[config.mk]
export PLATFORM = ihp-sg13g2
export DESIGN_NAME = dvs_packet_decoder
export DESIGN_NICKNAME = d
export VERILOG_FILES = /design/src/rtl/dvs_pkg.sv /design/src/rtl/sat_counter.sv /design/src/rtl/dvs_packet_decoder.sv
export SDC_FILE = /design/constraint.sdc
export NUM_CORES = 1
export LEC_CHECK = 0
export BUFFER_PORTS_ARGS = -buffer_cell sg13g2_buf_2
export CAP_MARGIN = 0
export CORE_ASPECT_RATIO = 1.75
export CORE_UTILIZATION = 55
export CTS_BUF_LIST = sg13g2_buf_4 sg13g2_buf_8 sg13g2_buf_16
export DETAILED_ROUTE_END_ITERATION = 7
export PLACE_DENSITY_LB_ADDON = 0.05
export SLEW_MARGIN = 20
export SYNTH_ARGS = -nofsm -noshare
export SYNTH_HDL_FRONTEND = slang
export SYNTH_SLANG_ARGS = --single-unit
[constraint.sdc]
create_clock -name clk -period 1.62 [get_ports clk]
set_input_delay 0.081 -clock clk [delete_from_list [all_inputs] [get_ports clk]]
set_output_delay 0.081 -clock clk [all_outputs]
set_load 0.005 [all_outputs]
[src/rtl/dvs_pkg.sv]
// Shared types and constants for the DVS packet decoder.
// DVS_CHECKSUM_EN adds the trailing checksum byte and its state.
package dvs_pkg;

  localparam int unsigned DVS_COORD_W = 7;
  localparam int unsigned CNT_W       = 8;

`ifdef DVS_CHECKSUM_EN
  typedef enum logic [2:0] {StSync, StX, StY, StFlags, StCsum} dvs_state_e;
`else
  typedef enum logic [1:0] {StSync, StX, StY, StFlags} dvs_state_e;
`endif

  typedef struct packed {
    logic [DVS_COORD_W-1:0] x;
    logic [DVS_COORD_W-1:0] y;
    logic                   pol;
  } dvs_event_t;

endpackage

[src/rtl/sat_counter.sv]
// Saturating up-counter with synchronous active-high reset.
module sat_counter #(
  parameter int unsigned Width = 8
) (
  input  logic             clk,
  input  logic             rst,
  input  logic             inc_i,
  output logic [Width-1:0] count_o
);

  logic [Width-1:0] count_q, count_d;

  always_comb begin
    count_d = count_q;
    if (inc_i && (count_q != {Width{1'b1}})) begin
      count_d = count_q + 1'b1;
    end
  end

  always_ff @(posedge clk) begin
    if (rst) begin
      count_q <= '0;
    end else begin
      count_q <= count_d;
    end
  end

  assign count_o = count_q;

endmodule

[src/rtl/dvs_packet_decoder.sv]
// Decodes UART byte packets (SYNC, X, Y, FLAGS[, CSUM]) into a ready/valid DVS event stream.
// Define DVS_CHECKSUM_EN to enable the 5-byte packet with XOR checksum.
module dvs_packet_decoder
  import dvs_pkg::*;
#(
  parameter logic [7:0]  SYNC_BYTE    = 8'hAA,
  parameter int unsigned TIMEOUT_CLKS = 20000
) (
  input  logic                   clk,
  input  logic                   rst,
  input  logic [7:0]             rx_data,
  input  logic                   rx_valid,
  output logic                   ev_valid,
  input  logic                   ev_ready,
  output logic [DVS_COORD_W-1:0] ev_x,
  output logic [DVS_COORD_W-1:0] ev_y,
  output logic                   ev_pol,
  output logic [CNT_W-1:0]       csum_err_cnt,
  output logic [CNT_W-1:0]       drop_cnt,
  output logic [CNT_W-1:0]       frame_err_cnt,
  output logic                   busy
);

  localparam int unsigned     GapW    = $clog2(TIMEOUT_CLKS) + 1;
  localparam logic [GapW-1:0] GapLast = GapW'(TIMEOUT_CLKS - 1);

  dvs_state_e      state_q, state_d;
  dvs_event_t      pkt_q, pkt_d;
  dvs_event_t      ev_q, ev_d;
  logic            ev_valid_q, ev_valid_d;
  logic [GapW-1:0] gap_q, gap_d;
  logic            complete, frame_inc, csum_inc, drop_inc;
`ifdef DVS_CHECKSUM_EN
  logic [7:0]      csum_q, csum_d;
`endif

  always_comb begin
    state_d   = state_q;
    pkt_d     = pkt_q;
    gap_d     = gap_q;
    complete  = 1'b0;
    frame_inc = 1'b0;
    csum_inc  = 1'b0;
`ifdef DVS_CHECKSUM_EN
    csum_d    = csum_q;
`endif
    if (rx_valid) begin
      gap_d = '0;
      unique case (state_q)
        StSync: if (rx_data == SYNC_BYTE) state_d = StX;
        StX: begin
          if (rx_data[7]) begin
            frame_inc = 1'b1;
            state_d   = StSync;
          end else begin
            pkt_d.x = rx_data[6:0];
            state_d = StY;
          end
`ifdef DVS_CHECKSUM_EN
          csum_d = rx_data;
`endif
        end
        StY: begin
          if (rx_data[7]) begin
            frame_inc = 1'b1;
            state_d   = StSync;
          end else begin
            pkt_d.y = rx_data[6:0];
            state_d = StFlags;
          end
`ifdef DVS_CHECKSUM_EN
          csum_d = csum_q ^ rx_data;
`endif
        end
        StFlags: begin
          pkt_d.pol = rx_data[0];
`ifdef DVS_CHECKSUM_EN
          csum_d  = csum_q ^ rx_data;
          state_d = StCsum;
`else
          complete = 1'b1;
          state_d  = StSync;
`endif
        end
`ifdef DVS_CHECKSUM_EN
        StCsum: begin
          if (rx_data == csum_q) complete = 1'b1;
          else                   csum_inc = 1'b1;
          state_d = StSync;
        end
`endif
      endcase
    end else if (state_q != StSync) begin
      // A byte arriving on the expiry cycle takes priority over the timeout.
      if (gap_q == GapLast) begin
        frame_inc = 1'b1;
        state_d   = StSync;
      end else begin
        gap_d = gap_q + 1'b1;
      end
    end
    if (state_d == StSync) gap_d = '0;
  end

  always_comb begin
    ev_d       = ev_q;
    ev_valid_d = ev_valid_q;
    drop_inc   = 1'b0;
    if (ev_valid_q && ev_ready) ev_valid_d = 1'b0;
    if (complete) begin
      if (!ev_valid_q || ev_ready) begin
        ev_d       = pkt_d;
        ev_valid_d = 1'b1;
      end else begin
        drop_inc = 1'b1;
      end
    end
  end

  always_ff @(posedge clk) begin
    if (rst) begin
      state_q    <= StSync;
      pkt_q      <= '0;
      ev_q       <= '0;
      ev_valid_q <= 1'b0;
      gap_q      <= '0;
`ifdef DVS_CHECKSUM_EN
      csum_q     <= '0;
`endif
    end else begin
      state_q    <= state_d;
      pkt_q      <= pkt_d;
      ev_q       <= ev_d;
      ev_valid_q <= ev_valid_d;
      gap_q      <= gap_d;
`ifdef DVS_CHECKSUM_EN
      csum_q     <= csum_d;
`endif
    end
  end

  sat_counter #(.Width(CNT_W)) u_csum_cnt (
    .clk     (clk),
    .rst     (rst),
    .inc_i   (csum_inc),
    .count_o (csum_err_cnt)
  );

  sat_counter #(.Width(CNT_W)) u_drop_cnt (
    .clk     (clk),
    .rst     (rst),
    .inc_i   (drop_inc),
    .count_o (drop_cnt)
  );

  sat_counter #(.Width(CNT_W)) u_frame_cnt (
    .clk     (clk),
    .rst     (rst),
    .inc_i   (frame_inc),
    .count_o (frame_err_cnt)
  );

  assign ev_valid = ev_valid_q;
  assign ev_x     = ev_q.x;
  assign ev_y     = ev_q.y;
  assign ev_pol   = ev_q.pol;
  assign busy     = (state_q != StSync);

endmodule

[ihp-sg13g2_excerpts/config.mk]
# From ihp-sg13g2/config.mk (excerpt)
# The design's config.mk overrides what is set with ?=.
export DONT_USE_CELLS += \
sg13g2_lgcp_1 \
sg13g2_sighold \
sg13g2_slgcp_1 \
sg13g2_dfrbp_2
export IO_PLACER_V ?= Metal2
export IO_PLACER_H ?= Metal3
export MIN_ROUTING_LAYER    ?= Metal2
export MAX_ROUTING_LAYER    ?= Metal5
[ihp-sg13g2_excerpts/tech.lef]
# From ihp-sg13g2/lef/sg13g2_tech.lef (excerpt)
LAYER Metal2
  TYPE ROUTING ;
  DIRECTION VERTICAL ;
  PITCH 0.48 ;
  WIDTH 0.20 ;
END Metal2
LAYER Metal3
  TYPE ROUTING ;
  DIRECTION HORIZONTAL ;
  PITCH 0.42 ;
  WIDTH 0.20 ;
END Metal3
LAYER Metal4
  TYPE ROUTING ;
  DIRECTION VERTICAL ;
  PITCH 0.48 ;
  WIDTH 0.20 ;
END Metal4
LAYER Metal5
  TYPE ROUTING ;
  DIRECTION HORIZONTAL ;
  PITCH 0.42 ;
  WIDTH 0.20 ;
END Metal5
# From ihp-sg13g2/lef/sg13g2_stdcell.lef (excerpt)
SITE CoreSite
  CLASS CORE ;
  SIZE 0.48 BY 3.78 ;
END CoreSite
[ihp-sg13g2_excerpts/setRC.tcl]
# From ihp-sg13g2/setRC.tcl (excerpt)
# Resistance in kohm and capacitance in pF, per um of wire. Final timing uses extracted values instead.
set_layer_rc -layer Metal2 -resistance 2.53519E-03 -capacitance 1.69121E-04
set_layer_rc -layer Metal3 -resistance 1.54329E-03 -capacitance 1.82832E-04
set_layer_rc -layer Metal4 -resistance 6.31424E-04 -capacitance 1.66454E-04
set_layer_rc -layer Metal5 -resistance 6.84051E-04 -capacitance 8.57431E-05
set_wire_rc -signal -resistance 2.07259E-03 -capacitance 1.73072E-04
set_wire_rc -clock -resistance 2.48603E-03 -capacitance 1.44812E-04
[ihp-sg13g2_excerpts/cells.lib]
/* An excerpt, not the whole library; the values are those that the flow read. Cells: for some kinds
   of gate, the type with the most total area after synthesis. Some cells of the worst setup path
   after layout are included. Delay tables are given for some arcs of that path, cut to the rows and
   columns near its slews and loads. Of an arc's conditions, only those that set its delay on the
   path are kept. Everything else is left out. */
/* ihp-sg13g2/lib/sg13g2_stdcell_typ_1p20V_25C.lib */
library (sg13g2_stdcell_typ_1p20V_25C) {
  delay_model : table_lookup;
  capacitive_load_unit (1,pf);
  leakage_power_unit : "1pW";
  time_unit : "1ns";
  voltage_unit : "1V";
  nom_temperature : 25;
  nom_voltage : 1.2;
  operating_conditions (sg13g2_stdcell_typ_1p20V_25C) {
    process : 1;
    temperature : 25;
    voltage : 1.2;
  }
  lu_table_template (TIMING_DELAY_7x7ds1) {
    variable_1 : input_net_transition;
    variable_2 : total_output_net_capacitance;
  }
  cell (sg13g2_a21oi_2) {
    area : 14.5152;
    pin (Y) {
      direction : "output";
      function : "!((A1*A2)+B1)";
      max_capacitance : 0.6;
      timing () {
        related_pin : "A1";
        timing_sense : negative_unate;
        timing_type : combinational;
        cell_fall (TIMING_DELAY_7x7ds1) {
          index_1 ("0.0966, 0.174, 0.3294");
          index_2 ("0.001, 0.0468, 0.078");
          values ( \
            "0.0637239, 0.17566, 0.240317", \
            "0.0806653, 0.212489, 0.280869", \
            "0.103948, 0.270867, 0.350547" \
          );
        }
      }
    }
    pin (A1) {
      direction : "input";
      capacitance : 0.00581304;
      rise_capacitance : 0.00575811;
      fall_capacitance : 0.00586796;
    }
    pin (A2) {
      direction : "input";
      capacitance : 0.00608028;
      rise_capacitance : 0.00617136;
      fall_capacitance : 0.0059892;
    }
    pin (B1) {
      direction : "input";
      capacitance : 0.00564011;
      rise_capacitance : 0.00578165;
      fall_capacitance : 0.00549856;
    }
  }
  cell (sg13g2_dfrbpq_1) {
    area : 48.9888;
    cell_leakage_power : 510.516;
    pin (Q) {
      direction : "output";
      function : "IQ";
      max_capacitance : 0.3;
      timing () {
        related_pin : "CLK";
        timing_sense : non_unate;
        timing_type : rising_edge;
        cell_fall (TIMING_DELAY_7x7ds1) {
          index_1 ("0.0186, 0.0966");
          index_2 ("0.001, 0.0234");
          values ( \
            "0.154285, 0.209118", \
            "0.191894, 0.246853" \
          );
        }
      }
    }
    pin (CLK) {
      direction : "input";
      capacitance : 0.00276968;
      rise_capacitance : 0.00296935;
      fall_capacitance : 0.00253673;
    }
    pin (D) {
      direction : "input";
      capacitance : 0.00141962;
      rise_capacitance : 0.00140953;
      fall_capacitance : 0.00142972;
    }
    pin (RESET_B) {
      direction : "input";
      capacitance : 0.00508666;
      rise_capacitance : 0.00509659;
      fall_capacitance : 0.00507838;
    }
    ff (IQ,IQN) {
      clear : "RESET_B'";
      clocked_on : "CLK";
      next_state : "D";
    }
  }
  cell (sg13g2_mux2_1) {
    area : 18.144;
    cell_leakage_power : 246.339;
    pin (X) {
      direction : "output";
      function : "(!S*A0)+(S*A1)";
      max_capacitance : 0.3;
      timing () {
        related_pin : "S";
        timing_sense : negative_unate;
        timing_type : combinational;
        when : "(A0 * !A1)";
        cell_fall (TIMING_DELAY_7x7ds1) {
          index_1 ("0.0966, 0.174");
          index_2 ("0.001, 0.0234");
          values ( \
            "0.171992, 0.237997", \
            "0.193266, 0.259153" \
          );
        }
      }
    }
    pin (A0) {
      direction : "input";
      capacitance : 0.00278055;
      rise_capacitance : 0.00282301;
      fall_capacitance : 0.00273808;
    }
    pin (A1) {
      direction : "input";
      capacitance : 0.00288461;
      rise_capacitance : 0.0029269;
      fall_capacitance : 0.00284232;
    }
    pin (S) {
      direction : "input";
      capacitance : 0.00505031;
      rise_capacitance : 0.00509659;
      fall_capacitance : 0.00500403;
    }
  }
  cell (sg13g2_nor2_1) {
    area : 7.2576;
    cell_leakage_power : 82.9235;
    pin (Y) {
      direction : "output";
      function : "!(A+B)";
      max_capacitance : 0.3;
    }
    pin (A) {
      direction : "input";
      capacitance : 0.00304068;
      rise_capacitance : 0.00301218;
      fall_capacitance : 0.00306918;
    }
    pin (B) {
      direction : "input";
      capacitance : 0.00291906;
      rise_capacitance : 0.00299277;
      fall_capacitance : 0.00284534;
    }
  }
  cell (sg13g2_nor3_2) {
    area : 16.3296;
    pin (Y) {
      direction : "output";
      function : "!(A+B+C)";
      max_capacitance : 0.6;
      timing () {
        related_pin : "B";
        timing_sense : negative_unate;
        timing_type : combinational;
        cell_rise (TIMING_DELAY_7x7ds1) {
          index_1 ("0.0186, 0.0966");
          index_2 ("0.001, 0.0468");
          values ( \
            "0.0646975, 0.269395", \
            "0.0892436, 0.298488" \
          );
        }
      }
    }
    pin (A) {
      direction : "input";
      capacitance : 0.00575969;
      rise_capacitance : 0.00569391;
      fall_capacitance : 0.00582547;
    }
    pin (B) {
      direction : "input";
      capacitance : 0.0057518;
      rise_capacitance : 0.00575015;
      fall_capacitance : 0.00575344;
    }
    pin (C) {
      direction : "input";
      capacitance : 0.00557185;
      rise_capacitance : 0.00574315;
      fall_capacitance : 0.00540054;
    }
  }
  cell (sg13g2_nor4_1) {
    area : 10.8864;
    pin (Y) {
      direction : "output";
      function : "!(A+B+C+D)";
      max_capacitance : 0.3;
      timing () {
        related_pin : "C";
        timing_sense : negative_unate;
        timing_type : combinational;
        cell_rise (TIMING_DELAY_7x7ds1) {
          index_1 ("0.0186, 0.0966, 0.174, 0.3294");
          index_2 ("0.001, 0.0234, 0.039");
          values ( \
            "0.0976314, 0.364548, 0.54786", \
            "0.121566, 0.390387, 0.574334", \
            "0.138547, 0.414868, 0.598958", \
            "0.163263, 0.464243, 0.65016" \
          );
        }
      }
    }
    pin (A) {
      direction : "input";
      capacitance : 0.00298675;
      rise_capacitance : 0.0029524;
      fall_capacitance : 0.00302109;
    }
    pin (B) {
      direction : "input";
      capacitance : 0.003003;
      rise_capacitance : 0.00299387;
      fall_capacitance : 0.00301212;
    }
    pin (C) {
      direction : "input";
      capacitance : 0.00297233;
      rise_capacitance : 0.00298617;
      fall_capacitance : 0.00295848;
    }
    pin (D) {
      direction : "input";
      capacitance : 0.00283259;
      rise_capacitance : 0.00292446;
      fall_capacitance : 0.00274073;
    }
  }
  cell (sg13g2_or4_1) {
    area : 14.5152;
    pin (X) {
      direction : "output";
      function : "(A+B+C+D)";
      max_capacitance : 0.3;
      timing () {
        related_pin : "A";
        timing_sense : positive_unate;
        timing_type : combinational;
        cell_fall (TIMING_DELAY_7x7ds1) {
          index_1 ("0.0186, 0.0966");
          index_2 ("0.001, 0.0234");
          values ( \
            "0.186325, 0.273292", \
            "0.21251, 0.299456" \
          );
        }
      }
    }
    pin (A) {
      direction : "input";
      capacitance : 0.00258785;
      rise_capacitance : 0.00260102;
      fall_capacitance : 0.00257468;
    }
    pin (B) {
      direction : "input";
      capacitance : 0.00249715;
      rise_capacitance : 0.00253225;
      fall_capacitance : 0.00246206;
    }
    pin (C) {
      direction : "input";
      capacitance : 0.00246439;
      rise_capacitance : 0.00251537;
      fall_capacitance : 0.00241342;
    }
    pin (D) {
      direction : "input";
      capacitance : 0.00238229;
      rise_capacitance : 0.00248657;
      fall_capacitance : 0.00227801;
    }
  }
  cell (sg13g2_xnor2_1) {
    area : 14.5152;
    cell_leakage_power : 194.767;
    pin (Y) {
      direction : "output";
      function : "!(A^B)";
      max_capacitance : 0.3;
    }
    pin (A) {
      direction : "input";
      capacitance : 0.00562179;
      rise_capacitance : 0.00565498;
      fall_capacitance : 0.0055886;
    }
    pin (B) {
      direction : "input";
      capacitance : 0.00508831;
      rise_capacitance : 0.00510961;
      fall_capacitance : 0.00506701;
    }
  }
}
# Word-level counts from Yosys, hierarchy flattened
# Cells that the tools add are included.
[word_totals]
reg_bits = 65
output_inout_bits = 41
elab_cells = 59
[op_classes]
add_sub_neg = 3
eq_ne = 7
mux = 25
n_bitwise = 1
reduce_logical = 12
[ops]
columns = ["op", "count"]
rows = [
  ["2-to-1 mux 7 bit", 4],
  ["adder 16 x 1 -> 16 bit, second input constant", 1],
  ["adder 8 x 1 -> 8 bit, second input constant", 2],
  ["equality test 16 x 15 -> 1 bit, second input constant", 1],
  ["!= test 8 bit, second input constant", 2],
  ["2-to-1 mux 15 bit", 1],
  ["2-to-1 mux 1 bit", 13],
  ["2-to-1 mux 2 bit", 6],
  ["equality test 8 bit, second input constant", 1],
  ["one-hot mux 2 bit (4 select lines)", 1],
  ["equality test 2 bit, second input constant", 2],
  ["logical NOT 2 bit", 2],
  ["AND reduction 2 bit", 2],
  ["logical AND 1 bit", 3],
  ["OR reduction 3 bit", 1],
  ["equality test 2 x 1 -> 1 bit, second input constant", 1],
  ["nonzero test 2 bit", 1],
  ["OR reduction 2 bit", 1],
  ["logical NOT 1 bit", 1],
  ["logical OR 1 bit", 1],
  ["NOT 1 bit", 1],
]

# Longest topological paths before layout
[logic_depth]
word_depth = 6
mapped_depth = 8
ltp_nobuf = 5

# By module
# A second synthesis with hierarchy kept.
[hier_totals]
hier_cells = 364
hier_area_um2 = 6473.8
[modules_own_cells]
columns = ["module", "n_inst", "cells_each", "area_per_inst_um2", "seq_area_each_um2"]
rows = [
  ["dvs_packet_decoder", 1, 232, 4165.9, 2351.5],
  ["sat_counter", 3, 44, 769.3, 391.9],
]

# Worst setup path before layout
# No wires, ideal clock.
[synth_path]
path_type = "register to register"
startpoint = "register gap_q[1]"
endpoint = "register u_frame_cnt.count_q[1], in the netlist u_frame_cnt.count_o[1]"
setup_time_ns = 0.122
arrival_ns = 1.175
required_time_ns = 1.498
setup_slack_ns = 0.323
path_stages_with_launch = 6
path_buffers = 0
synth_period_minus_slack_ns = 1.297
cell_sequence = "dfrbpq_1 > nand4_1 > nor3_2 > a21oi_2 > nor4_1 > mux2_1"
[synth_between]
elab_chain_len = 5
[synth_lines]
columns = ["item", "line", "rtl"]
rows = [
  ["start, declared", "dvs_packet_decoder.sv:31", "logic [GapW-1:0] gap_q, gap_d;"],
  ["start signal, assigned", "dvs_packet_decoder.sv:135", "gap_q <= gap_d;"],
  ["equality test 16 x 15 -> 1 bit", "dvs_packet_decoder.sv:95", "if (gap_q == GapLast) begin"],
  ["2-to-1 mux 1 bit", "dvs_packet_decoder.sv:95", ""],
  ["2-to-1 mux 1 bit", "dvs_packet_decoder.sv:93", "end else if (state_q != StSync) begin"],
  ["2-to-1 mux 1 bit", "dvs_packet_decoder.sv:47", "if (rx_valid) begin"],
  ["logical AND 1 bit", "sat_counter.sv:15", "if (inc_i && (count_q != {Width{1'b1}})) begin"],
  ["end signal, assigned", "sat_counter.sv:24", "count_q <= count_d;"],
  ["end, declared", "sat_counter.sv:11", "logic [Width-1:0] count_q, count_d;"],
]
# Every way passes these cells.
# A chain may end at the register's enable or synchronous reset.

# Final worst setup path
[layout_path]
startpoint = "register gap_q[7]"
endpoint = "register u_frame_cnt.count_q[1], in the netlist u_frame_cnt.count_o[1]"
# The elaborated chain is that of the path after synthesis.

# The excerpt's cells in the synthesized netlist
[synth_cells_by_type]
columns = ["lib_cell", "count", "area_um2"]
rows = [
  ["dfrbpq_1", 64, 3135.3],
  ["nor2_1", 64, 464.5],
  ["mux2_1", 20, 362.9],
  ["xnor2_1", 14, 203.2],
  ["nor4_1", 6, 65.3],
  ["or4_1", 2, 29.0],
  ["nor3_2", 1, 16.3],
  ["a21oi_2", 1, 14.5],
  ["other types (24)", 161, 1489.6],
  ["total", 333, 5780.7],
]

# Slew, load and delay along the final worst setup path
# Loads are pin plus wire capacitance. Wire resistance can move a delay away from a plain table lookup.
[layout_launch]
path_type = "register to register"
launch_clk_at_ns = 0.4483
[layout_path_arcs]
columns = ["lib_cell", "pins", "edge_in_out", "input_wire_delay_ns", "in_slew_ns", "fanout", "load_cap_pF", "cell_delay_ns", "t_out_ns"]
rows = [
  ["dfrbpq_1", "CLK to Q", "rise to fall", 0.0000, 0.0340, 4, 0.0180, 0.2034, 0.6517],
  ["or4_1", "A to X", "fall to fall", 0.0001, 0.0631, 1, 0.0082, 0.2292, 0.8809],
  ["nor3_2", "B to Y", "fall to rise", 0.0001, 0.0567, 8, 0.0335, 0.2232, 1.1042],
  ["a21oi_2", "A1 to Y", "rise to fall", 0.0004, 0.2481, 7, 0.0343, 0.1993, 1.3039],
  ["nor4_1", "C to Y", "fall to rise", 0.0005, 0.1538, 1, 0.0063, 0.1985, 1.5029],
  ["mux2_1", "S to X", "rise to fall", 0.0001, 0.1712, 1, 0.0026, 0.1971, 1.7000],
]
[layout_path_end]
arrival_ns = 1.7001
required_time_ns = 1.9536
setup_slack_ns = 0.2535

==> metrics.md <==
| Metric | Value |
|---|---|
| Run status | `complete, but fails checks` |
| Violations in the final reports | `max-fanout violations` |
| Largest net degree at the start of global routing | `17` |
| TNS Setup | `0 ns` |
| Logic depth of the worst register-to-register path | `5` |
| Critical path peak fanout | `8` |
| Total I/O pin count | `53` |
| Most used DFF post-synth | `dfrbpq_1` |
| Critical path class | `reg -> reg` |
| Die Wd | `112 um` |
| Die area | `19,200 sq um` |
| Start point of the critical path | `gap_q[7]$_SDFFE_PP0P_` |
| Beginning of the worst hold path | `rx_data[0]` |
| Initial DRC Count | `123` |
| Number of synthesized register bits | `64` |
| Worst-case setup margin in the final layout | `0.254 ns` |
| Sort of element at the start of the critical path | `flop` |
| Power per unit of standard cell area | `561 nW/um^2` |
| Hpwl dp | `7260 um` |
| Max transition margin | `84.8%` |
| Family with the most delay on the worst path | `simple AND/OR/NAND/NOR gates` |
| Most used routing layer in global routing | `Metal2` |
| Ys Warns | `1` |
| Max-fanout violation count | `1` |
| Total DRC errors in the routed layout | `0` |
| Critical path, cell by cell | `or4_1, nor3_2, a21oi_2, nor4_1, mux2_1` |
| Synth Instances | `333` |
| Mapped cell area | `5780 sq um` |
| Number of slew-limit violations in the final report | `0` |
| Total number of vias | `2,435` |
| Die extent in y | `171 um` |
| Placed Cells | `443` |
| Number of failing setup endpoints in the final timing report | `0` |
| Largest area contributor in the synthesized netlist | `dfrbpq_1` |
| Router iterations before antenna repair | `4` |
| PostCTS Resize Cnt | `0` |
| Detailed-routing wirelength on Metal2 | `6120 um` |
| Dominant cells by area after synthesis | `dfrbpq_1, nor2_1, mux2_1` |
| Number of post-CTS setup repair buffers | `0` |
| Global-route total usage across every layer | `7.51%` |
| Starting density of the core | `56.9%` |
| H-tree depth | `4` |
| Leakage power of the design | `214 nW` |
| Core Footprint | `10,200 sq um` |
| Clock latency on the worst-skew pair | `0.45 ns` |
| Number of violations of the max-capacitance limit | `0` |
| Arrival time of the worst setup path | `1.70 ns` |
| Maximum VDD drop | `0.00463 V` |
| First-pass GRT wire length | `15,700 um` |
| Count of nets after finishing | `485` |
| Critical Path Sink Type | `flop` |
| Area grow syn2layout | `31.1%` |
| Multi-input gate area in the final layout | `2380 sq um` |
| Worst hold path depth | `4` |
| CTS Root Cell | `buf_4` |
| Detailed-route wire length | `9660 um` |
| Critical path's largest stage delay | `0.23 ns` |
| Number of well-tap cells placed | `0` |
| Skew final | `0.00317 ns` |
| Reg-to-reg critical path endpoint | `u_frame_cnt.count_o[1]$_SDFFE_PP0P_` |
| Setup slack after placement | `0.259 ns` |
| Crit share post-route | `84.3%` |
| Grt Metal3 use | `10.1%` |
| Worst r2r src | `gap_q[7]$_SDFFE_PP0P_` |
| Unique cell type count in the Yosys netlist | `32` |
| CTS clock-pin slew for the worst setup and hold paths | `0.03 ns` |
| Vias per cell | `5.17` |
| GRT Metal2 Usage | `21.2%` |
| Share of the synthesized area in the top cell type | `54.2%` |
| Total congestion overflow after global routing | `0` |
| Number of hold violations in the final report | `0` |
| Worst EP required | `1.95 ns` |
| Critical Path Slowest Stage Cell | `or4_1` |
| Cts bufs inserted | `17` |
| Standard-cell row count | `35` |
| RSZ-0062 raised after global routing | `false` |
| Routed length per placed instance | `20.5 um` |
| Number of buffers and inverters on the critical path | `0` |
| Proportion of synthesized chip area in sequential cells | `54.2%` |
| Amount of wire on Metal4 after detailed routing | `157 um` |
| # fillers | `436` |
| Min-delay worst type | `in -> reg` |
| Initial antenna violation count | `0` |
| Buffer depth of the longest clock path | `2` |
| Hold Crit Endpoint | `ev_pol$_SDFFE_PP0P_` |
| Routed wire length on Metal3 | `3390 um` |
| Final antenna-violating net count | `0` |
| Layout cell share with drive strength beyond 1 | `14.6%` |
| Antenna Cells | `0` |
| Sum of internal, switching and leakage power | `4.25 mW` |
| Shortest clock period the worst path allows after layout | `1.37 ns` |
| Fmax | `732 MHz` |
| Register-to-Register Setup Slack | `0.25 ns` |
| Slew at the pin closest to its max-slew limit | `0.380 ns` |
| Final non-filler cell total | `471` |
| Number of global-route vias before repair | `2,529` |
| Area used by sequential logic in the layout | `3140 sq um` |
| Metal4 usage | `0.0743%` |
| Routability Congestion | `0.461` |
| TritonCTS clock tree | `done` |
| Count of input and output buffers | `44` |
| Synth Area per Inst | `17.4 sq um` |
| Hold-fix buffers, CTS | `11` |
| Sinks on Clock Net | `64` |
[final cells by class]
cell class / count / share of cell area (%)
Timing Repair Buffer: 73 / 9.60
Inverter: 13 / 0.934
Multi-Input combinational cell: 232 / 31.4
Tie cell: 72 / 6.89
Clock buffer: 17 / 9.77
Sequential cell: 64 / 41.4
[flip-flops by register name, indices dropped and copies added, names as in the netlist]
signal / cells
ev_y: 7
ev_pol: 1
u_frame_cnt.count_o: 8
gap_q: 16
state_q: 2
pkt_q: 14
u_drop_cnt.count_o: 8
ev_valid: 1
ev_x: 7
[worst max path at each step]
stage / endpoint / slack (ns) / cells after the start
detailed placement: u_frame_cnt.count_o[1]$_SDFFE_PP0P_ / 0.26 / 5
CTS: u_frame_cnt.count_o[1]$_SDFFE_PP0P_ / 0.25 / 5
global route: u_frame_cnt.count_o[1]$_SDFFE_PP0P_ / 0.12 / 5
global placement: gap_q[15]$_SDFFE_PP0P_ / 0.28 / 6
floorplan: u_frame_cnt.count_o[1]$_SDFFE_PP0P_ / 0.32 / 5
finish: u_frame_cnt.count_o[1]$_SDFFE_PP0P_ / 0.25 / 5
[synthesized netlist by cell type (2+ instances only)]
cell / count
dfrbpq_1: 64
and4_1: 3
nand4_1: 3
nand2_1: 18
nor4_2: 2
a221oi_1: 5
buf_1: 20
xnor2_1: 14
xor2_1: 7
nand3_1: 11
nor4_1: 6
or3_1: 2
or4_1: 2
nand2b_1: 6
nor2b_1: 23
mux2_1: 20
a21oi_1: 11
nor3_1: 24
o21ai_1: 4
nor2_1: 64
inv_1: 13
[tightest hold or removal path, stage by stage]
cell and delay, ns:
dlygate4sd3_1 0.37, buf_2 0.10, nand2_1 0.04, a21oi_1 0.05
[placed cells by master (no fill, tap or decap), types with 2 or more instances in the layout]
master	Yosys	routed
or4_1	2	2
nor3_1	24	24
mux2_1	20	20
nand3_1	11	11
xor2_1	7	7
nor4_2	2	2
nand4_1	3	3
o21ai_1	4	4
nand2_1	18	18
buf_16	0	16
buf_1	20	16
nor2_1	64	64
nor2b_1	23	23
xnor2_1	14	14
or3_1	2	2
tiehi	1	64
and4_1	3	3
dfrbpq_1	64	64
a221oi_1	5	5
a21oi_1	11	11
nand2b_1	6	6
nor4_1	6	6
tielo	1	8
dlygate4sd3_1	0	11
inv_1	13	13
buf_2	1	45
[through the flow]
stage / cell area, sq um / utilization, % / hold slack (ns)
after CTS: 7580 / 74.6 / 0.203
after global routing: 7580 / 74.6 / 0.216
after detailed placement: 6660 / 65.5 / 0.297
after global placement: 6660 / 65.5 / 0.290
final: 7580 / 74.6 / 0.234
after floorplan: 6290 / - / 0.187
[cells by family after synthesis]
family,count (synthesis),synth area share [%]
flops,64,54.2
compound gates,22,4.11
mux,20,6.28
other cells,2,0.251
simple gates,169,25.5
buf+inv,35,4.30
xor+xnor,21,5.27
[power breakdown]
part           total, mW  internal [mW]  switching (mW)
clock               2.04           1.50           0.532
sequential          2.14           2.14       0.0000743
combinational     0.0794         0.0297          0.0496
[per-layer routing]
layer / part of all wire, % / vias up
Metal5: 0 / -
Metal4: 1.6 / 0
Metal3: 35 / 41
Metal2: 63 / 1021
Metal1: - / 1373
Power figures use the tool's default switching activity.
